==> src/rtl/imem_pkg.sv <==
// ============================================================================
// Module : imem_pkg
// Brief  : Shared types and constants for the instruction-memory controller.
// Rev    : 1.0 - initial release
// ============================================================================
`default_nettype none

package imem_pkg;

    typedef logic [31:0] word_t;

    typedef enum logic [1:0] {
        ST_LOAD = 2'd0,
        ST_FILL = 2'd1,
        ST_RUN  = 2'd2
    } state_t;

    localparam word_t C_NOP_WORD = 32'h0000_0000;

endpackage

`default_nettype wire

==> src/rtl/imem_array.sv <==
// ============================================================================
// Module : imem_array
// Brief  : DEPTH x 32 storage, one synchronous write port, registered read.
// Rev    : 1.0 - initial release
// ============================================================================
`default_nettype none

module imem_array
    import imem_pkg::*;
#(
    parameter int DEPTH = 32,
    parameter int AW    = $clog2(DEPTH)
) (
    input  logic          clk,
    input  logic          i_we,
    input  logic [AW-1:0] i_waddr,
    input  word_t         i_wdata,
    input  logic          i_re,
    input  logic [AW-1:0] i_raddr,
    output word_t         o_rdata
);

    word_t r_mem [DEPTH];
    word_t r_rdata;

    // Contents are deliberately not reset; the loader rewrites every word.
    always_ff @(posedge clk) begin
        if (i_we) begin
            r_mem[i_waddr] <= i_wdata;
        end
        if (i_re) begin
            r_rdata <= r_mem[i_raddr];
        end
    end

    assign o_rdata = r_rdata;

endmodule

`default_nettype wire

==> src/rtl/imem_load_fetch_ctrl.sv <==
// ============================================================================
// Module : imem_load_fetch_ctrl
// Brief  : Loads a program image into instruction memory, zero-fills the rest,
//          then serves word-addressed fetches. Optional fault counter is
//          enabled by defining IMEM_FAULT_CNT_EN.
// Rev    : 1.0 - initial release
// ============================================================================
`default_nettype none

module imem_load_fetch_ctrl
    import imem_pkg::*;
#(
    parameter int    DEPTH    = 32,
    parameter int    AW       = $clog2(DEPTH),
    parameter word_t NOP_WORD = C_NOP_WORD
) (
    input  logic        clk,
    input  logic        rst,
    input  logic        ld_valid,
    input  logic [31:0] ld_data,
    input  logic        ld_last,
    output logic        ld_ready,
    input  logic        reload,
    input  logic        fetch_req,
    input  logic [31:0] fetch_addr,
    output logic        fetch_gnt,
    output logic        ins_valid,
    output logic [31:0] ins_out,
    output logic        fetch_fault,
    output logic        boot_done
`ifdef IMEM_FAULT_CNT_EN
    ,
    output logic [7:0]  fault_cnt
`endif
);

    state_t        r_state;
    state_t        w_next_state;
    logic [AW-1:0] r_wr_ptr;
    logic [AW-1:0] w_next_ptr;
    logic          w_ptr_last;
    logic          w_we;
    word_t         w_wdata;
    logic          w_fault;
    word_t         w_rdata;
    logic          r_ins_valid;
    logic          r_fault;
    logic          r_have_data;

    assign w_ptr_last = (r_wr_ptr == AW'(DEPTH - 1));
    assign w_fault    = (fetch_addr[1:0] != 2'b00) ||
                        ({2'b00, fetch_addr[31:2]} >= 32'(DEPTH));

    always_comb begin
        w_next_state = r_state;
        w_next_ptr   = r_wr_ptr;
        w_we         = 1'b0;
        w_wdata      = ld_data;
        ld_ready     = 1'b0;
        fetch_gnt    = 1'b0;
        if (reload) begin
            w_next_state = ST_LOAD;
            w_next_ptr   = '0;
        end else begin
            case (r_state)
                ST_LOAD: begin
                    ld_ready = 1'b1;
                    if (ld_valid) begin
                        w_we       = 1'b1;
                        w_next_ptr = r_wr_ptr + 1'b1;
                        // A full store ends the load even without ld_last.
                        if (w_ptr_last) begin
                            w_next_state = ST_RUN;
                        end else if (ld_last) begin
                            w_next_state = ST_FILL;
                        end
                    end
                end
                ST_FILL: begin
                    w_we       = 1'b1;
                    w_wdata    = NOP_WORD;
                    w_next_ptr = r_wr_ptr + 1'b1;
                    if (w_ptr_last) begin
                        w_next_state = ST_RUN;
                    end
                end
                ST_RUN: begin
                    fetch_gnt = fetch_req;
                end
                default: begin
                    w_next_state = ST_LOAD;
                    w_next_ptr   = '0;
                end
            endcase
        end
    end

    always_ff @(posedge clk or negedge rst) begin
        if (!rst) begin
            r_state  <= ST_LOAD;
            r_wr_ptr <= '0;
        end else begin
            r_state  <= w_next_state;
            r_wr_ptr <= w_next_ptr;
        end
    end

    imem_array #(
        .DEPTH (DEPTH),
        .AW    (AW)
    ) u_array (
        .clk     (clk),
        .i_we    (w_we),
        .i_waddr (r_wr_ptr),
        .i_wdata (w_wdata),
        .i_re    (fetch_gnt),
        .i_raddr (fetch_addr[AW+1:2]),
        .o_rdata (w_rdata)
    );

    // Fault and data-present flags only update on a grant so ins_out holds.
    always_ff @(posedge clk or negedge rst) begin
        if (!rst) begin
            r_ins_valid <= 1'b0;
            r_fault     <= 1'b0;
            r_have_data <= 1'b0;
        end else begin
            r_ins_valid <= fetch_gnt;
            if (fetch_gnt) begin
                r_fault     <= w_fault;
                r_have_data <= 1'b1;
            end
        end
    end

    assign ins_valid   = r_ins_valid;
    assign fetch_fault = r_fault;
    assign ins_out     = (r_have_data && !r_fault) ? w_rdata : NOP_WORD;
    assign boot_done   = (r_state == ST_RUN);

`ifdef IMEM_FAULT_CNT_EN
    logic [7:0] r_fault_cnt;

    always_ff @(posedge clk or negedge rst) begin
        if (!rst) begin
            r_fault_cnt <= 8'h00;
        end else if (reload) begin
            r_fault_cnt <= 8'h00;
        end else if (r_ins_valid && r_fault && (r_fault_cnt != 8'hFF)) begin
            r_fault_cnt <= r_fault_cnt + 8'h01;
        end
    end

    assign fault_cnt = r_fault_cnt;
`endif

endmodule

`default_nettype wire

==> config.mk <==
export PLATFORM = ihp-sg13g2
export DESIGN_NAME = imem_load_fetch_ctrl
export DESIGN_NICKNAME = d
export VERILOG_FILES = /design/src/rtl/imem_pkg.sv /design/src/rtl/imem_array.sv /design/src/rtl/imem_load_fetch_ctrl.sv
export SDC_FILE = /design/constraint.sdc
export NUM_CORES = 1
export LEC_CHECK = 0
export BUFFER_PORTS_ARGS = -buffer_cell sg13g2_buf_2
export CAP_MARGIN = 20
export CORE_MARGIN = 35
export CORE_UTILIZATION = 40
export CTS_CLUSTER_DIAMETER = 80
export DETAILED_ROUTE_END_ITERATION = 6
export PLACE_DENSITY = 0.68
export SETUP_SLACK_MARGIN = 0.4
export SYNTH_ARGS = -nofsm -noshare
export SYNTH_HDL_FRONTEND = slang
export SYNTH_SLANG_ARGS = --single-unit
==> constraint.sdc <==
create_clock -name clk -period 1.4 [get_ports clk]
set_input_delay 0.14 -clock clk [delete_from_list [all_inputs] [get_ports clk]]
set_output_delay 0.14 -clock clk [all_outputs]
set_load 0.02 [all_outputs]
; ---- Word level (Yosys, flattened, before mapping)
; Memory sizes are Yosys's and may differ from the RTL's. A register that Yosys moved wholly into a read port is not among the register bits.
; Index checks and enable logic that the tools add are counted.
[op_classes]
div = 0
n_reduce_logical = 7
n_eq_ne = 7
n_mul = 0
muxes = 21
n_bitwise = 0
add_sub_neg = 1
shifts = 0
order_cmp = 1
[ops]
columns = cell, n
row1 = $mux 32, 3
row2 = $ge 30x6->1 const B, 1
row3 = $pmux 5 s3, 1
row4 = $mux 2, 5
row5 = $mux 5, 2
row6 = $mux 1, 8
row7 = $ne 3x3->1 const B, 2
row8 = $pmux 2 s3, 1
row9 = $add 5x1->5 const B, 1
row10 = $eq 5x5->1 const B, 1
row11 = $ne 4x4->1 const B, 1
row12 = $reduce_and 4->1, 1
row13 = $eq 2x1->1 const B, 1
row14 = $eq 2x2->1 const B, 1
row15 = $logic_not 2->1, 1
row16 = $ne 2x2->1 const B, 1
row17 = $pmux 1 s2, 1
row18 = $reduce_and 2->1, 1
row19 = $reduce_bool 2->1, 1
row20 = $logic_and 1x1->1, 1
row21 = $logic_not 1->1, 1
row22 = $logic_or 1x1->1, 1
[totals]
mem_bits_rw = 1024
latch_bits = 0
register_bits = 10
romBits = 0
n_memories = 1
inputBits = 70
[mem_list]
columns = name, depth, word_bits, rd, rd_clocked_by_memory_dff, write_ports, line_no
row1 = u_array.r_mem, 32, 32, 1, 1, 1, imem_array.sv:23  ; word_t r_mem [DEPTH];

; ---- Longest topological paths before layout
; Gate-level depths: netlist (run 1).
[depth]
word_depth = 5
mapped_depth = 10
mapped_depth_nobuf = 7

; ---- Hierarchy
; A second synthesis (run 1) with hierarchy kept.
[hier_totals]
cells_unflattened = 3231
area_unflattened_um2 = 91846.6
[modules_own_cells]
columns = module, area_per_inst_um2, seq_area_each_um2, cells_per_inst, instances
row1 = imem_array, 90219.1, 51732.2, 3099, 1
row2 = imem_load_fetch_ctrl, 1627.5, 489.9, 132, 1

; ---- Least setup slack after synthesis (run 1)
; Ideal clock, no wire load.
[synth_path]
path_type = register to register
from = register r_state[1]
to = register u_array.r_rdata[4], in the netlist u_array.o_rdata[4] (read register of u_array.r_mem)
path_buffers = 3
t_arrival_ns = 1.079
stages_incl_launch_ff = 9
synth_period_minus_slack_ns = 1.202
slack_ns = 0.198
setup_time_ns = 0.122
cell_sequence = dfrbpq_1 -> buf_16 -> inv_2 -> nor2_1 -> nand3b_1 -> inv_2 -> buf_8 -> buf_16 -> mux2_1
[synth_between]
elab_chain_cells = 3
[synth_rtl]
columns = element, line_no
row1 = "start, declared", imem_load_fetch_ctrl.sv:37  ; state_t r_state;
row2 = "start signal, assigned", imem_load_fetch_ctrl.sv:103  ; r_state <= w_next_state;
row3 = $eq 2x2->1, n/a
row4 = named net boot_done, imem_load_fetch_ctrl.sv:30  ; output logic boot_done
row5 = $mux 1, imem_load_fetch_ctrl.sv:65  ; case (r_state)
row6 = $mux 1, imem_load_fetch_ctrl.sv:61  ; if (reload) begin
row7 = named net fetch_gnt, imem_load_fetch_ctrl.sv:26  ; output logic fetch_gnt,
row8 = "end, declared", imem_array.sv:24  ; word_t r_rdata;
; The timed path passes the listed nets, and every way through them passes these cells.
; A chain may end at the register's enable or synchronous reset.

; ---- Final worst setup path (run 1)
[layout_path]
from = register r_state[0]
to = register u_array.r_rdata[11], in the netlist u_array.o_rdata[11] (read register of u_array.r_mem)
[layout_between]
elab_chain_cells = 3
[layout_rtl]
columns = element, line_no
row1 = $eq 2x2->1, imem_load_fetch_ctrl.sv:65
row2 = $mux 1, imem_load_fetch_ctrl.sv:65
row3 = $mux 1, imem_load_fetch_ctrl.sv:61
; Every way passes these cells.

==> reports/qor.yml, run 1 <==
floorplan:
  fp.dieArea_sq_um: 302000
  placeableCoreArea_sq_um: 228000
  num_rows: 126
  ioPinCount: 107
  floorplan.tapcells: 0
  die-height_microns: 550
  start_util_pct: 40.3
  die_x_microns: 550
grt:
  grt_usage_pct: 8.61
  total_congestion_overflow: 0
  pin_count_of_the_biggest_net_entering_global_routing: 17
  grt_pass1_wl_mm: 302
  grt_antenna_before_repair: 3
  grt_pass1_vias: 37600
power_and_ir_drop:
  switchingPower_w: 0.0125
  power_density_nw_per_um2: 620
  p_sw_share_pct: 16.1
  power.static_leakage_nw: 7680
  peakVddDrop_mv: 27.1
  proportion_of_power_drawn_by_flip_flops_and_latches_pct: 55.5
  pwr-share-clk_pct: 38.3
  power.share.combinational_pct: 6.2
  internal_power_w: 0.0654
worst_setup_path:
  critPathArrivalTime_ns: 1.82
  crit_path_start_kind: "flop"
  worstReg2RegEnd: "u_array.o_rdata[11]"
  regToRegStartpoint: "r_state[0]"
  cp_data_required_time_ns: 1.70
  worstSetupEndpointType: "flop"
  cp_max_fo: 3
  regToRegSetupSlack_ns: -0.12
  timing.reg2reg.worst_path_depth: 15
  critPathKind: "flop to flop"
timing:
  fanout_violations: 1
  fin_hold_ws_ns: 0.118
  final-hold-violation-count: 0
  rsz0062_at_grt: "yes"
  finClkSkew_ns: 0.0162
  measured_slew_at_the_worst_slew_check_pin_ns: 0.346
  setup_viol: 88
  max_slew_violation_count: 0
  min_period_ns: 1.52
  timing.fmax_ghz: 0.659
  slew_headroom_pct: 86.2
  post-route-period-util_pct: 108
  setup_slack_ns: -0.118
logic_synthesis:
  synth_simple_gate_area_share_pct: 11.0
  synth-warning-count: 1
  synth-seq-area-share_pct: 56.7
  synth.lib_cells_used.distinct: 33
  synth-xor-area-share_pct: 0
  dominant_combinational_cell_family_by_area_after_synthesis: "compound AO/OA/AOI/OAI gates"
  post-synth-top-area-cell: "dfrbpq_1"
  avgSynthCellArea_sq_um: 21.3
  post_synth_mux_area_share_pct: 11.2
  synth_seq_cells: 1066
  dominantRegCellSynth: "dfrbpq_1"
  synth_top_area_share_pct: 56.7
  syn-cell-area_sq_um: 92100
  synth_compound_area_share_pct: 11.7
  synthTopCellsByArea: "dfrbpq_1 57%, o21ai_1 11%, mux4_1 11%, nand2_1 8.3%, buf_8 4.4%"
  netlist_instances: 4329
route:
  metal4_length_mm: 15.0
  route.antenna.remaining_nets: 0
  metal3WireLength_mm: 88.9
  drt_drc_violations_left: 0
  drt_pre_antenna_iters: 5
  drt-metal2-wl_mm: 118
  via_count: 39400
  drt_iter0_drc: 2566
  route.detailed.vias_per_inst: 6.23
  route.final.wire_length_mm: 223
  detail_route.wl_per_cell_microns: 35.2
layout:
  area_growth_pct: 36.5
  final_common_cell: "o21ai_1"
  layout-drive-gt1-share_pct: 20.6
  most-common-layout-cells: "1117 x o21ai_1, 1060 x dfrbpq_1, 1056 x tiehi, 866 x nand2_1, 455 x buf_16"
  finish.net_count: 6380
worst_hold_path:
  timing.hold.worst.class: "primary input to flop"
  min_path_cells: 5
  hp-start: "ld_data[19]"
  holdPathEnd: "u_array.r_mem[15][19]"
clock_tree:
  worst_skew_pair.late_latency_ns: 0.42
  numCtsBuffers: 184
  tritoncts: "done"
  ctsRootBufferMaster: "buf_16"
  clk_pin_slew_ns: 0.03
  cts-root-to-sink-buffers: 4
  numClockSinks: 1066
  cts.htree.levels: 5
run_status:
  outcome: "finished with violations"
  violations: "fanout limit, setup timing"
placed_design:
  io_buffer_count: 106
  hpwl_mm: 155
  globalplace.congestion: 0.462
  dp_worst_setup_slack_ns: -0.220
flow_run:
  drv_cap: 0
worst max-delay path by stage:
stage | slack, ns | cells past startpoint | end | from
6_report | -0.12 | 15 | u_array.o_rdata[11] | r_state[0]
5_1_grt | -0.18 | 9 | u_array.r_mem[13][13] | r_state[1]
4_1_cts | -0.03 | 5 | ins_out[30] | r_have_data
3_5_place_dp | -0.22 | 9 | u_array.o_rdata[12] | fetch_addr[5]
3_3_place_gp | -0.21 | 9 | u_array.o_rdata[12] | fetch_addr[5]
2_1_floorplan | 0.26 | 10 | u_array.r_mem[31][4] | r_wr_ptr[3]
metal layers:
metal	share of wire (%)	up-vias	track usage, %
Metal2	53	18600	21.7
Metal1	-	19200	-
Metal4	6.7	20	0.383
Metal5	0.074	-	0.0166
Metal3	40	1565	13.2
through the flow:
step                      TNS, ns  cell area [sq um]  utilization (%)  cells  power [W]
after global routing       -57.45             126000             55.0   6323     0.0795
after detailed placement   -12.33             104000             45.7   5859     0.0474
after CTS                  -0.360             119000             52.1   6204     0.0773
final                       -2.53             126000             55.0   6323     0.0780
after floorplan                 0             101000                -   5384     0.0463
after global placement      -7.52             104000             45.7   5858     0.0473
timing repair:
item | CTS | global route
gates resized for setup | 431 | 517
setup endpoints to repair | 1094 | 1098
pin swaps | 113 | 124
setup buffers | 101 | 115
hold endpoints to repair | 122 | 24
hold buffers | 46 | 3
kinds of logic after synthesis:
logic type	count (synthesis)
and+or+nand+nor	1315
DFF	1066
AOI/OAI and AO/OA	1177
other	1
buffers and inverters	482
muxes	288
flip-flops by register name (all words and copies together), names as in the netlist:
name,count
r_state,2
u_array.o_rdata,32
u_array.r_mem,1024
fetch_fault,1
r_have_data,1
ins_valid,1
r_wr_ptr,5
power groups by stage:
stage	combinational, W	clock (W)	sequential, W
after floorplan	0.00290	0	0.0434
after global placement	0.00375	0	0.0436
after detailed placement	0.00382	0	0.0436
after CTS	0.00424	0.0298	0.0433
after global routing	0.00514	0.0310	0.0434
final	0.00482	0.0299	0.0433
layout make-up:
| cell class | count | area (sq um) |
|---|---|---|
| inverter | 5 | 43.5 |
| fill | 11000 | 103000 |
| clock buffer | 194 | 8730 |
| clock inverter | 4 | 23.6 |
| sequential | 1066 | 52200 |
| timing repair buffer | 1217 | 25000 |
| antenna | 1 | 5.44 |
| tie | 1056 | 7660 |
| multi-input combinational | 2780 | 32000 |
critical path, cell delays in order, from the launching register on:
cell      delay (ns)
dfrbpq_2        0.20
buf_8           0.08
nor2_2          0.06
nand3b_1        0.17
buf_1           0.12
buf_1           0.07
buf_1           0.06
buf_1           0.06
buf_1           0.07
buf_1           0.06
buf_1           0.07
buf_1           0.08
buf_1           0.06
buf_2           0.08
a21oi_2         0.05
a21o_1          0.11
synthesized netlist by cell type (3+ instances only):
| master | n |
|---|---|
| nor4_1 | 25 |
| nand2_2 | 8 |
| nand3b_1 | 7 |
| nand2b_1 | 34 |
| and2_1 | 42 |
| buf_4 | 184 |
| nor2b_1 | 12 |
| dfrbpq_1 | 1066 |
| buf_2 | 90 |
| o21ai_1 | 1117 |
| a221oi_1 | 3 |
| mux4_1 | 255 |
| inv_2 | 3 |
| nand4_1 | 11 |
| nand2_1 | 1054 |
| a21oi_1 | 13 |
| or2_1 | 55 |
| buf_1 | 10 |
| nor3_1 | 6 |
| mux2_1 | 33 |
| nor2_1 | 19 |
| buf_16 | 22 |
| nor2_2 | 4 |
| nand3_1 | 33 |
| a22oi_1 | 42 |
| buf_8 | 171 |
Note: power is estimated with default switching activity, not from simulation.
==> run 2, diff against run 1 <==
--- a/config.mk
+++ b/config.mk
@@ -7,3 +7,2 @@
 export LEC_CHECK = 0
-export BUFFER_PORTS_ARGS = -buffer_cell sg13g2_buf_2
 export CAP_MARGIN = 20
@@ -13,3 +12,3 @@
 export DETAILED_ROUTE_END_ITERATION = 6
-export PLACE_DENSITY = 0.68
+export DONT_BUFFER_PORTS = 1
 export SETUP_SLACK_MARGIN = 0.4
--- a/constraint.sdc
+++ b/constraint.sdc
@@ -3,2 +3,2 @@
 set_output_delay 0.14 -clock clk [all_outputs]
-set_load 0.02 [all_outputs]
+set_load 0.05 [all_outputs]
==> run 2 against run 1 <==
The run ends with hold timing, fanout limit, setup timing unresolved. Cell count fell by 3.6%. Sequential power barely moved. Flip-flop and latch count did not move. Clock power fell by 1%. Largest cell class unchanged.
==> reports/qor.yml, run 2 (synthesis results as in run 1) <==
layout:
  fillerInstances: 11000  # about the same
  layout.cells.non_filler: 6096  # was 6323
  number_of_flip_flops_in_the_largest_register: 1024  # unchanged
  finish.net_count: 6159  # was 6380
  antenna_cells: 0  # was 1
  layout.area.seq_sq_um: 52200  # about the same
  multi_input_gate_area_sq_um: 32500  # was 32000 sq um
  most-common-layout-cells: "1117 x o21ai_1, 1059 x dfrbpq_1, 1056 x tiehi, 754 x nand2_1, 517 x buf_16"  # was 1117 x o21ai_1, 1060 x dfrbpq_1, 1056 x tiehi, 866 x nand2_1, 455 x buf_16
  final_common_cell: "o21ai_1"  # unchanged
  area_growth_pct: 36.5  # about the same
  largest-register: "u_array.r_mem"  # unchanged
  layout-drive-gt1-share_pct: 21.5  # was 20.6%
clock_tree:
  tritoncts: "done"  # unchanged
  cts.htree.levels: 5  # unchanged
  clk_pin_slew_ns: 0.03  # about the same
  ctsRootBufferMaster: "buf_16"  # unchanged
  worst_skew_pair.late_latency_ns: 0.43  # was 0.42 ns
  numClockSinks: 1066  # unchanged
  cts-root-to-sink-buffers: 4  # unchanged
  ctsHoldBuffers: 52  # was 46
  numCtsBuffers: 183  # was 184
timing:
  rsz0062_at_grt: "yes"  # unchanged
  fin_hold_ws_ns: -0.0435  # was 0.118 ns
  measured_slew_at_the_worst_slew_check_pin_ns: 0.810  # was 0.346 ns
  final-hold-violation-count: 1  # was 0
  slew_headroom_pct: 67.7  # was 86.2%
  max_slew_violation_count: 0  # unchanged
  timing.fmax_ghz: 0.644  # was 0.659 GHz
  setup_viol: 242  # was 88
  setup_slack_ns: -0.152  # was -0.118 ns
  fanout_violations: 6  # was 1
  setup-tns-final_ns: -5.87  # was -2.53 ns
  finClkSkew_ns: 0.0218  # was 0.0162 ns
  min_period_ns: 1.55  # was 1.52 ns
  post-route-period-util_pct: 111  # was 108%
worst_setup_path:
  crit_path_start_kind: "flop"  # unchanged
  timing.reg2reg.worst_path_depth: 11  # was 15
  worstSetupEndpointType: "flop"  # unchanged
  cp_max_fo: 8  # was 3
  critPathArrivalTime_ns: 1.83  # was 1.82 ns
  critPathKind: "flop to flop"  # unchanged
  cp_data_required_time_ns: 1.68  # was 1.70 ns
grt:
  grt_usage_pct: 8.65  # was 8.61%
  grt_antenna_before_repair: 1  # was 3
  grt_pass1_wl_mm: 304  # was 302 mm
  pin_count_of_the_biggest_net_entering_global_routing: 254  # was 17
  grt_pass1_vias: 37600  # about the same
  total_congestion_overflow: 0  # unchanged
power_and_ir_drop:
  power_density_nw_per_um2: 611  # was 620 nW/um^2
  peakVddDrop_mv: 32.9  # was 27.1 mV
  power.static_leakage_nw: 7700  # was 7680 nW
route:
  drt_iter0_drc: 2864  # was 2566
  route.final.wire_length_mm: 223  # about the same
  route.antenna.remaining_nets: 0  # unchanged
  via_count: 38900  # was 39400
  detail_route.wl_per_cell_microns: 36.6  # was 35.2 microns
  drt_drc_violations_left: 0  # unchanged
  drt_pre_antenna_iters: 5  # unchanged
  route.detailed.vias_per_inst: 6.37  # was 6.23
placed_design:
  placed_cells: 5623  # was 5859
  hpwl_mm: 141  # was 155 mm
  globalplace.congestion: 0.458  # was 0.462
  dp_worst_setup_slack_ns: -0.811  # was -0.220 ns
  io_buffer_count: 0  # was 106
floorplan:
  floorplan.tapcells: 0  # unchanged
  placeableCoreArea_sq_um: 228000  # unchanged
  die-height_microns: 550  # unchanged
  fp.dieArea_sq_um: 302000  # unchanged
  start_util_pct: 40.3  # unchanged
  die_x_microns: 550  # unchanged
  num_rows: 126  # unchanged
  ioPinCount: 107  # unchanged
worst_hold_path:
  timing.hold.worst.class: "primary input to flop"  # unchanged
  min_path_cells: 3  # was 5
run_status:
  violations: "hold timing, fanout limit, setup timing"  # was fanout limit, setup timing
  outcome: "finished with violations"  # unchanged
flow_run:
  drv_cap: 0  # unchanged
[run 2: cell count changes in the layout (fill, tap and decap cells not counted), sizes merged]
cell / previous run / this run
inv: 9 / 8
dlygate4sd3: 49 / 52
antennanp: 1 / 0
buf: 1362 / 1134
[run 2: per-layer routing]
| layer | GRT usage, % | part of all wire, % | routed length, microns |
|---|---|---|---|
| Metal2 | 22.0 | 54 | 120000 |
| Metal3 | 12.9 | 40 | 88500 |
| Metal4 | 0.645 | 6.6 | 14800 |
| Metal5 | 0 | 0.061 | 136 |
[run 2: layout make-up]
cell class	count	area share, %
Clock inverter	3	0.0173
Timing Repair Buffer	997	19.6
Inverter	5	0.0375
Clock buffer	189	6.82
Multi-Input combinational cell	2780	25.9
Sequential cell	1066	41.6
Tie cell	1056	6.10
[run 2: path summary, 6_finish.rpt]
kind | slack (ns) | end | from
worst max-delay path | -0.15 | u_array.r_mem[15][9] | r_state[1]
worst min-delay path | -0.04 | u_array.o_rdata[29] | fetch_addr[5]
worst max register to register | -0.15 | u_array.r_mem[15][9] | r_state[1]
worst min register to register | 0.28 | u_array.r_mem[29][27] | u_array.r_mem[29][27]
max in group asynchronous | 0.69 | r_state[1] | rst
min in group asynchronous | 0.33 | r_wr_ptr[3] | rst
[run 2: where the power goes]
group          internal [W]  switching (W)  total (W)
Combinational       0.00208        0.00194    0.00401
Sequential           0.0429       0.000451     0.0433
Clock                0.0197        0.00982     0.0295
[run 2: timing repair]
action                                  4_1_cts  5_1_grt
endpoints found under the setup margin     1095     1100
gates resized for setup                     986      364
setup buffers                               172       51
hold endpoints to repair                    280        5
pin swaps                                   126       81
gates cloned                                  0        4
[run 2: worst max-delay path, cell delays in order, from the launching register on]
cell and delay, ns:
dfrbpq_2 0.20, buf_2 0.09, nor4_2 0.19, buf_8 0.14, buf_8 0.08, nand3_1 0.12, buf_2 0.16, buf_1 0.09
buf_2 0.09, buf_8 0.09, buf_8 0.08, o21ai_1 0.08
[run 2: per-stage QoR]
stage	instance area, sq um	util, %	hold slack [ns]	power [W]
CTS	122000	53.3	-0.0793	0.0764
finish	126000	55.0	-0.0435	0.0768
global placement	100000	43.9	0.228	0.0469
floorplan	100000	-	0.237	0.0463
global route	126000	55.0	-0.0800	0.0785
detailed placement	100000	43.9	0.228	0.0470
==> run 3, diff against run 2 <==
--- a/constraint.sdc
+++ b/constraint.sdc
@@ -3,2 +3,2 @@
 set_output_delay 0.14 -clock clk [all_outputs]
-set_load 0.05 [all_outputs]
+set_load 0.01 [all_outputs]
==> run 3 against run 2 <==
The flow still finishes with violations (hold timing, fanout limit, setup timing). Die area did not move. Power shrank 0.52%. Flip-flop and latch count did not move. Largest power group unchanged.
==> reports/qor.yml, run 3 (synthesis results as in run 1) <==
floorplan:
  start_util_pct: 40.3  # unchanged
  die_x_microns: 550  # unchanged
  floorplan.tapcells: 0  # unchanged
  fp.dieArea_sq_um: 302000  # unchanged
  die-height_microns: 550  # unchanged
  num_rows: 126  # unchanged
  ioPinCount: 107  # unchanged
  placeableCoreArea_sq_um: 228000  # unchanged
worst_setup_path:
  critPathKind: "flop to flop"  # unchanged
  timing.reg2reg.worst_path_depth: 9  # was 11
  regToRegStartpoint: "r_state[1]"  # unchanged
  critPathArrivalTime_ns: 1.74  # was 1.83 ns
  cp_data_required_time_ns: 1.65  # was 1.68 ns
  cp_max_fo: 7  # was 8
  crit_path_start_kind: "flop"  # unchanged
  worstSetupEndpointType: "flop"  # unchanged
  crit_start: "r_state[1]"  # unchanged
layout:
  final_common_cell: "o21ai_1"  # unchanged
  most-common-layout-cells: "1117 x o21ai_1, 1058 x dfrbpq_1, 1056 x tiehi, 753 x nand2_1, 453 x buf_16"  # was 1117 x o21ai_1, 1059 x dfrbpq_1, 1056 x tiehi, 754 x nand2_1, 517 x buf_16
  layout.core_utilization_pct: 53.7  # was 55.0%
  finish.net_count: 6115  # was 6159
  finish.instance_area_sq_um: 123000  # was 126000 sq um
  layout-drive-gt1-share_pct: 20.4  # was 21.5%
  area_growth_pct: 33.3  # was 36.5%
  number_of_flip_flops_in_the_largest_register: 1024  # unchanged
  antenna_cells: 0  # unchanged
  largest-register: "u_array.r_mem"  # unchanged
grt:
  grt_antenna_before_repair: 2  # was 1
  grt_pass1_vias: 36500  # was 37600
  total_congestion_overflow: 0  # unchanged
  grt_usage_pct: 8.32  # was 8.65%
  grt_pass1_wl_mm: 292  # was 304 mm
  pin_count_of_the_biggest_net_entering_global_routing: 254  # unchanged
route:
  drt_iter0_drc: 2293  # was 2864
  detail_route.wl_per_cell_microns: 35.0  # was 36.6 microns
  route.detailed.vias_per_inst: 6.24  # was 6.37
  drt_pre_antenna_iters: 5  # unchanged
  route.final.wire_length_mm: 212  # was 223 mm
  via_count: 37800  # was 38900
  route.antenna.remaining_nets: 0  # unchanged
  drt_drc_violations_left: 0  # unchanged
power_and_ir_drop:
  power.static_leakage_nw: 7790  # was 7700 nW
  power_density_nw_per_um2: 623  # was 611 nW/um^2
  peakVddDrop_mv: 13.4  # was 32.9 mV
timing:
  min_period_ns: 1.49  # was 1.55 ns
  post-route-period-util_pct: 107  # was 111%
  fanout_violations: 1  # was 6
  max_slew_violation_count: 0  # unchanged
  rsz0062_at_grt: "yes"  # unchanged
  setup_slack_ns: -0.0923  # was -0.152 ns
  slew_headroom_pct: 69.1  # was 67.7%
  measured_slew_at_the_worst_slew_check_pin_ns: 0.776  # was 0.810 ns
  finClkSkew_ns: 0.0154  # was 0.0218 ns
  timing.fmax_ghz: 0.670  # was 0.644 GHz
  setup_viol: 113  # was 242
  final-hold-violation-count: 1  # unchanged
  fin_hold_ws_ns: -0.0334  # was -0.0435 ns
placed_design:
  placed_cell_area_sq_um: 99200  # was 100000 sq um
  globalplace.congestion: 0.457  # was 0.458
  io_buffer_count: 0  # unchanged
  hpwl_mm: 141  # about the same
  dp_worst_setup_slack_ns: -0.712  # was -0.811 ns
clock_tree:
  numClockSinks: 1066  # unchanged
  cts-root-to-sink-buffers: 4  # unchanged
  numCtsBuffers: 183  # unchanged
  ctsRootBufferMaster: "buf_16"  # unchanged
  cts.htree.levels: 5  # unchanged
  worst_skew_pair.late_latency_ns: 0.42  # was 0.43 ns
  clk_pin_slew_ns: 0.03  # about the same
  tritoncts: "done"  # unchanged
run_status:
  violations: "hold timing, fanout limit, setup timing"  # unchanged
  outcome: "finished with violations"  # unchanged
worst_hold_path:
  timing.hold.worst.class: "primary input to flop"  # unchanged
  min_path_cells: 2  # was 3
  hp-start: "fetch_addr[5]"  # unchanged
flow_run:
  drv_cap: 0  # unchanged
[run 3: area by class of cell]
class                           count  area (sq um)
Clock buffer                      189          8570
Clock inverter                      4          25.4
Fill cell                       11200        106000
Inverter                            5          43.5
Multi-Input combinational cell   2780         32500
Sequential cell                  1066         52200
Tie cell                         1056          7660
Timing Repair Buffer              953         21700
[run 3: metrics by stage]
step                setup TNS (ns)  power [W]  instances
floorplan                        0     0.0464       5384
global placement            -22.79     0.0468       5611
detailed placement          -28.10     0.0469       5612
CTS                          -1.49     0.0763       5936
global route                -52.75     0.0783       6053
finish                       -3.10     0.0764       6053
[run 3: power breakdown]
group          internal, W  switching (W)  total, W
logic              0.00207        0.00173   0.00380
clock network       0.0197        0.00966    0.0293
registers           0.0429       0.000427    0.0433
[run 3: routing by layer]
metal | global-route usage [%] | routed length, microns
Metal5 | 0 | 60
Metal4 | 0.322 | 11000
Metal3 | 12.9 | 85200
Metal2 | 20.8 | 115000
[run 3: path summary, 6_finish.rpt]
check / end / slack [ns]
setup / recovery: u_array.r_mem[23][16] / -0.09
hold / removal: u_array.o_rdata[29] / -0.03
setup reg to reg: u_array.r_mem[23][16] / -0.09
hold reg to reg: u_array.r_mem[25][8] / 0.28
max in group asynchronous: r_wr_ptr[2] / 0.74
min in group asynchronous: r_wr_ptr[3] / 0.28
[run 3: critical path, stage by stage (launching register included)]
cell and delay, ns:
dfrbpq_2 0.21, nor4_2 0.16, buf_4 0.17, buf_8 0.09
buf_16 0.07, nand3_1 0.16, buf_8 0.15, buf_16 0.09
buf_8 0.08, o21ai_1 0.15
[run 3: repair_timing]
action | in CTS | in global routing
endpoints found under the setup margin | 1093 | 1094
hold endpoints to repair | 436 | 0
hold buffers | 52 | 0
pin swaps | 101 | 128
resized for setup | 652 | 691
setup buffers | 79 | 115
